**config.mk**
```make
export PLATFORM = asap7
export DESIGN_NAME = keypad_unit
export DESIGN_NICKNAME = d
export VERILOG_FILES = /design/src/rtl/gba_keypad_pkg.sv /design/src/rtl/key_debounce.sv /design/src/rtl/keypad_unit.sv
export SDC_FILE = /design/constraint.sdc
export NUM_CORES = 1
export LEC_CHECK = 0
export BUFFER_PORTS_ARGS = -buffer_cell BUFx2_ASAP7_75t_R
export CAP_MARGIN = 40
export CELL_PAD_IN_SITES_DETAIL_PLACEMENT = 1
export CELL_PAD_IN_SITES_GLOBAL_PLACEMENT = 1
export CORE_AREA = 1 1 17.5 17.7
export CORNER = WC
export CTS_BUF_LIST = BUFx8_ASAP7_75t_R
export DETAILED_ROUTE_END_ITERATION = 8
export DIE_AREA = 0 0 18.5 18.7
export PLACE_DENSITY = 0.92
export REMOVE_ABC_BUFFERS = 1
export SYNTH_ARGS = -nofsm -noshare
export SYNTH_HDL_FRONTEND = slang
export SYNTH_SLANG_ARGS = --single-unit
```
**constraint.sdc**
```tcl
# times in ps, capacitances in fF
create_clock -name clock -period 1865 [get_ports clock]
set_input_delay 279.75 -clock clock [delete_from_list [all_inputs] [get_ports clock]]
set_output_delay 279.75 -clock clock [all_outputs]
set_load 2 [all_outputs]
```
**src/rtl/gba_keypad_pkg.sv**
```systemverilog
// gba_keypad_pkg: GBA/SNES key index maps and KEYCNT field positions for the keypad unit.
// Rev 1.0
`default_nettype none

package gba_keypad_pkg;

   localparam int NUM_KEYS = 10;

   // GBA KEYINPUT bit positions
   localparam int KEY_A      = 0;
   localparam int KEY_B      = 1;
   localparam int KEY_SELECT = 2;
   localparam int KEY_START  = 3;
   localparam int KEY_RIGHT  = 4;
   localparam int KEY_LEFT   = 5;
   localparam int KEY_UP     = 6;
   localparam int KEY_DOWN   = 7;
   localparam int KEY_R      = 8;
   localparam int KEY_L      = 9;

   // SNES controller shift-register bit positions
   localparam int SNES_B      = 0;
   localparam int SNES_Y      = 1;
   localparam int SNES_SELECT = 2;
   localparam int SNES_START  = 3;
   localparam int SNES_UP     = 4;
   localparam int SNES_DOWN   = 5;
   localparam int SNES_LEFT   = 6;
   localparam int SNES_RIGHT  = 7;
   localparam int SNES_A      = 8;
   localparam int SNES_X      = 9;
   localparam int SNES_L      = 10;
   localparam int SNES_R      = 11;

   localparam int KEYCNT_IRQ_EN = 14;
   localparam int KEYCNT_AND    = 15;

   localparam logic [NUM_KEYS-1:0] KEYS_RELEASED = '1;

   function automatic int snes_bit_for_key(input int key);
      case (key)
         KEY_A:      return SNES_A;
         KEY_B:      return SNES_B;
         KEY_SELECT: return SNES_SELECT;
         KEY_START:  return SNES_START;
         KEY_RIGHT:  return SNES_RIGHT;
         KEY_LEFT:   return SNES_LEFT;
         KEY_UP:     return SNES_UP;
         KEY_DOWN:   return SNES_DOWN;
         KEY_R:      return SNES_R;
         KEY_L:      return SNES_L;
         default:    return SNES_A;
      endcase
   endfunction

endpackage

`default_nettype wire

```
**src/rtl/key_debounce.sv**
```systemverilog
// key_debounce: one key's synchroniser, stability counter and debounced state flop.
// Rev 1.0
`default_nettype none

module key_debounce
   import gba_keypad_pkg::*;
#(
   parameter int DEBOUNCE_CYCLES = 84000,
   parameter int CNT_W           = 17,
   parameter int SYNC_STAGES     = 2
) (
   input  logic clock,
   input  logic reset,
   input  logic raw,
   output logic stable
);

   localparam logic [CNT_W-1:0] CNT_LAST = CNT_W'(DEBOUNCE_CYCLES - 1);

   logic [SYNC_STAGES-1:0] sync_q;
   logic                   synced;
   logic [CNT_W-1:0]       count;

   // Released (1) is the safe idle level, so the chain powers up released.
   always_ff @(posedge clock or posedge reset) begin
      if (reset) begin
         sync_q <= '1;
      end else begin
         sync_q <= {sync_q[SYNC_STAGES-2:0], raw};
      end
   end

   assign synced = sync_q[SYNC_STAGES-1];

   always_ff @(posedge clock or posedge reset) begin
      if (reset) begin
         count  <= '0;
         stable <= 1'b1;
      end else if (synced == stable) begin
         count <= '0;
      end else if (count == CNT_LAST) begin
         count  <= '0;
         stable <= synced;
      end else begin
         count <= count + 1'b1;
      end
   end

endmodule

`default_nettype wire

```
**src/rtl/keypad_unit.sv**
```systemverilog
// keypad_unit: SNES buttons -> debounced GBA KEYINPUT plus KEYCNT keypad interrupt pulse.
// Rev 1.0
`default_nettype none

module keypad_unit
   import gba_keypad_pkg::*;
#(
   parameter int DEBOUNCE_CYCLES = 84000,
   parameter int CNT_W           = 17,
   parameter int SYNC_STAGES     = 2
) (
   input  logic        clock,
   input  logic        reset,
   input  logic [15:0] buttons,
   input  logic [15:0] keycnt,
   output logic [15:0] key_input,
   output logic        keypad_irq
);

   logic [NUM_KEYS-1:0] remapped;
   logic [NUM_KEYS-1:0] stable;
   logic [NUM_KEYS-1:0] select;
   logic [NUM_KEYS-1:0] pressed;
   logic                cond;
   logic                level;
   logic                cond_prev;
   logic                unused_bits;

   for (genvar k = 0; k < NUM_KEYS; k++) begin : g_key
      assign remapped[k] = buttons[snes_bit_for_key(k)];

      key_debounce #(
         .DEBOUNCE_CYCLES (DEBOUNCE_CYCLES),
         .CNT_W           (CNT_W),
         .SYNC_STAGES     (SYNC_STAGES)
      ) u_debounce (
         .clock  (clock),
         .reset  (reset),
         .raw    (remapped[k]),
         .stable (stable[k])
      );
   end

   // SNES X/Y, the padding nibble and the KEYCNT gap have no GBA meaning.
   assign unused_bits = ^{buttons[15:12], buttons[SNES_X], buttons[SNES_Y], keycnt[13:10]};

   assign key_input = {{(16-NUM_KEYS){1'b0}}, stable};
   assign select    = keycnt[NUM_KEYS-1:0];

   always_comb begin
      pressed = ~stable & select;
      cond    = 1'b0;
      if (keycnt[KEYCNT_AND]) begin
         cond = (pressed == select) && (select != '0);
      end else begin
         cond = |pressed;
      end
   end

   assign level = cond & keycnt[KEYCNT_IRQ_EN];

   always_ff @(posedge clock or posedge reset) begin
      if (reset) begin
         cond_prev  <= 1'b0;
         keypad_irq <= 1'b0;
      end else begin
         cond_prev  <= level;
         keypad_irq <= level & ~cond_prev;
      end
   end

endmodule

`default_nettype wire

```
==> results.yml <==
cts:
  cts-root-buf: "BUFx8"
  clkTransAtPathRegs_ps: 21
  tritoncts: "built"
  cts_setup_buffers: 0
  cts_resized: 0
  htreeDepth: 1
  clock-sinks: 202
  cts_buffers: 26
  insertion_delay_ps: 116
  clock_path_buffers: 3
  cts_hold_buffers: 0
power_and_ir_drop:
  p_int_uw: 112
  power_density_nw_per_um2: 1000
  leakage_nw: 1500
  ir_worst_vdd_mv: 0.687
  seq_power_share_pct: 39.9
  switching_share_pct: 28.1
  p_sw_uw: 44.6
  combPwrFrac_pct: 7.4
  p_clk_share_pct: 52.7
place:
  place.detailed.hpwl_um: 1700
  dp_slack_ps: 1256
  portBuffers: 34
  gp_congestion: 0.534
worst_setup_path:
  cp-start-kind: "register"
  worstPathArrival_ps: 322
  worstSetupEndpointType: "output port"
  cp_cell_sequence: "INVx1 -> BUFx2"
  slowest_delay_ps: 110
  cpLargestDelayFamily: "flip-flops"
  regToRegStartpoint: "g_key[2].u_debounce.count[0]"
  worstPathRequired_ps: 1585
  crit_slowest_cell: "DFFASRHQNx1"
  path_buf_inv: 2
  worstPathMaxFanout: 3
  crit_path_start: "g_key[3].u_debounce.stable"
  crit_type: "reg -> out"
sta:
  min_period_ps: 601
  slew_headroom_pct: 18.3
  finalWorstSetupSlack_ps: 1264
  slew_viol_final: 0
  setup_viol: 0
  finalSetupTns_ps: 0
  rsz0062_at_grt: "no"
  timing.final.crit_share_pct: 32.2
  fmax_mhz: 1660
  worst_pin_slew_ps: 261
  skew_ps: 6.82
  hold_viol: 0
route:
  drtPass1Iterations: 4
  postRouteAntennaNets: 0
  detail_route.wl_per_cell_um: 1.95
  route.detailed.drc: 0
  vias: 8810
  viasPerCell: 7.06
  drt_wl_total_um: 2440
  first_iter_violations: 262
synth:
  yosys_register_bits: 202
  syn_area_per_cell_sq_um: 0.159
  synth_area_sq_um: 139
  ys_types: 30
  synth_async_sr_flop_share_pct: 100
  synthFlopType: "DFFASRHQNx1"
  syn_inst: 872
  yosysWarnings: 1
  yosysSeqAreaShare_pct: 55.1
global_routing:
  grt_use_total_pct: 8.69
  grt_pass1_wl_um: 4080
  grt_pass1_vias: 8462
  grt_max_degree: 78
  overflow: 0
floorplanning:
  ios: 51
  die_w_um: 18.5
  die-area_sq_um: 346
  core_sq_um: 271
  rows: 61
  die_h_um: 18.7
  start_util_pct: 51.2
layout:
  syn2layout_area_growth_pct: 13.8
  layout.nets: 1141
  drive_above_1_share_pct: 19.4
  n_antenna_cell: 0
worst_hold_path:
  hold_path_class: "reg -> reg"
  hp-start: "g_key[4].u_debounce.sync_q[0]"
flow_run:
  maxCapViolCount: 0
run_status:
  status: "finished clean"
state kept, by name, indices dropped and copies added, names as in the netlist:
signal,cells
g_key.u_debounce.count,170
g_key.u_debounce.sync_q,20
g_key.u_debounce.stable,10
cond_prev,1
keypad_irq,1
final timing paths:
check	slack (ps)	to	cells after the start
hold / removal	67	g_key[4].u_debounce.sync_q[1]	1
hold reg to reg	67	g_key[4].u_debounce.sync_q[1]	1
min in group asynchronous	202	g_key[7].u_debounce.count[12]	2
setup / recovery	1264	key_input[3]	2
setup reg to reg	1333	g_key[2].u_debounce.count[15]	5
max in group asynchronous	1349	g_key[3].u_debounce.sync_q[0]	3
layout by cell type (no fill, tap or decap), types with 3 or more instances in the layout:
cell / count
AOI22x1: 3
OAI21x1: 31
XNOR2x2: 5
AND4x1: 32
INVx1: 62
AND2x2: 44
OA21x2: 10
OR2x2: 38
BUFx8: 33
TIELOx1: 6
NOR2x1: 21
XOR2x2: 39
AND3x1: 132
TIEHIx1: 202
NAND2x1: 104
DFFASRHQNx1: 202
INVx3: 3
OR4x1: 38
BUFx2: 34
OR3x1: 54
OR5x1: 14
power by group through the flow:
stage,logic (mW),clock network [mW],registers (mW)
floorplan,0.00945,0,0.0645
global placement,0.0114,0,0.0646
detailed placement,0.0115,0,0.0647
CTS,0.0116,0.0847,0.0633
global route,0.0125,0.0882,0.0635
finish,0.0117,0.0835,0.0633
kinds of logic after synthesis:
family	synth area share, %
and+or+nand+nor	31.3
AOI/OAI and AO/OA	4.72
buffers and inverters	3.57
DFF	55.1
xor gates and xnor gates	5.21
other	0.0630
through the flow:
| step | cells | hold WS (ps) | total power, mW | utilization, % | instance area, sq um |
|---|---|---|---|---|---|
| after floorplan | 1043 | 67.2 | 0.0740 | - | 145 |
| after global placement | 1201 | 68.3 | 0.0760 | 55.9 | 152 |
| after detailed placement | 1201 | 68.1 | 0.0762 | 55.9 | 152 |
| after CTS | 1248 | 68.0 | 0.160 | 58.3 | 158 |
| after global routing | 1248 | 69.9 | 0.164 | 58.3 | 158 |
| final | 1248 | 67.0 | 0.159 | 58.3 | 158 |
layer usage:
metal	wire length, um	share of wire [%]	track usage [%]	vias up
M7	0	0	0	-
M6	0	0	0	0
M5	59	2.4	1.60	0
M4	199	8.2	1.73	63
M3	1290	53	18.7	402
M2	885	36	20.4	5101
M1	-	-	-	3244
cell usage after synthesis (all sizes together), types with 2 or more instances:
cell type	n	share of area, %
AO221	2	0.21
NOR2	21	1.3
DFFASRHQN	202	55
AND3	134	8.5
XOR2	39	4.5
BUF	35	1.9
INV	54	1.7
OR4	38	2.8
XNOR2	6	0.70
AOI22	3	0.31
OR2	38	2.4
AO22	2	0.19
AND4	32	2.4
OA21	10	0.73
AND2	45	2.9
OA211	2	0.17
NAND2	104	6.5
OR5	14	1.2
OAI21	31	2.6
OR3	54	3.4
worst register-to-register path, stage by stage, from the launching register on:
cell         delay, ps
DFFASRHQNx1        117
OR5x1              105
OR5x1              106
OR4x1               85
XOR2x2              61
AND2x4              27
cell type report:
type / count / area [sq um]
fillers: 1835 / 113
flip-flops and latches: 202 / 76.6
multi-input cells: 579 / 57.3
tie cells: 208 / 9.10
clock buffers: 33 / 5.77
well taps: 122 / 3.56
repair buffers: 36 / 2.71
inverters: 54 / 2.41
clock inverters: 14 / 0.729
Note: power is estimated with default switching activity, not from simulation.
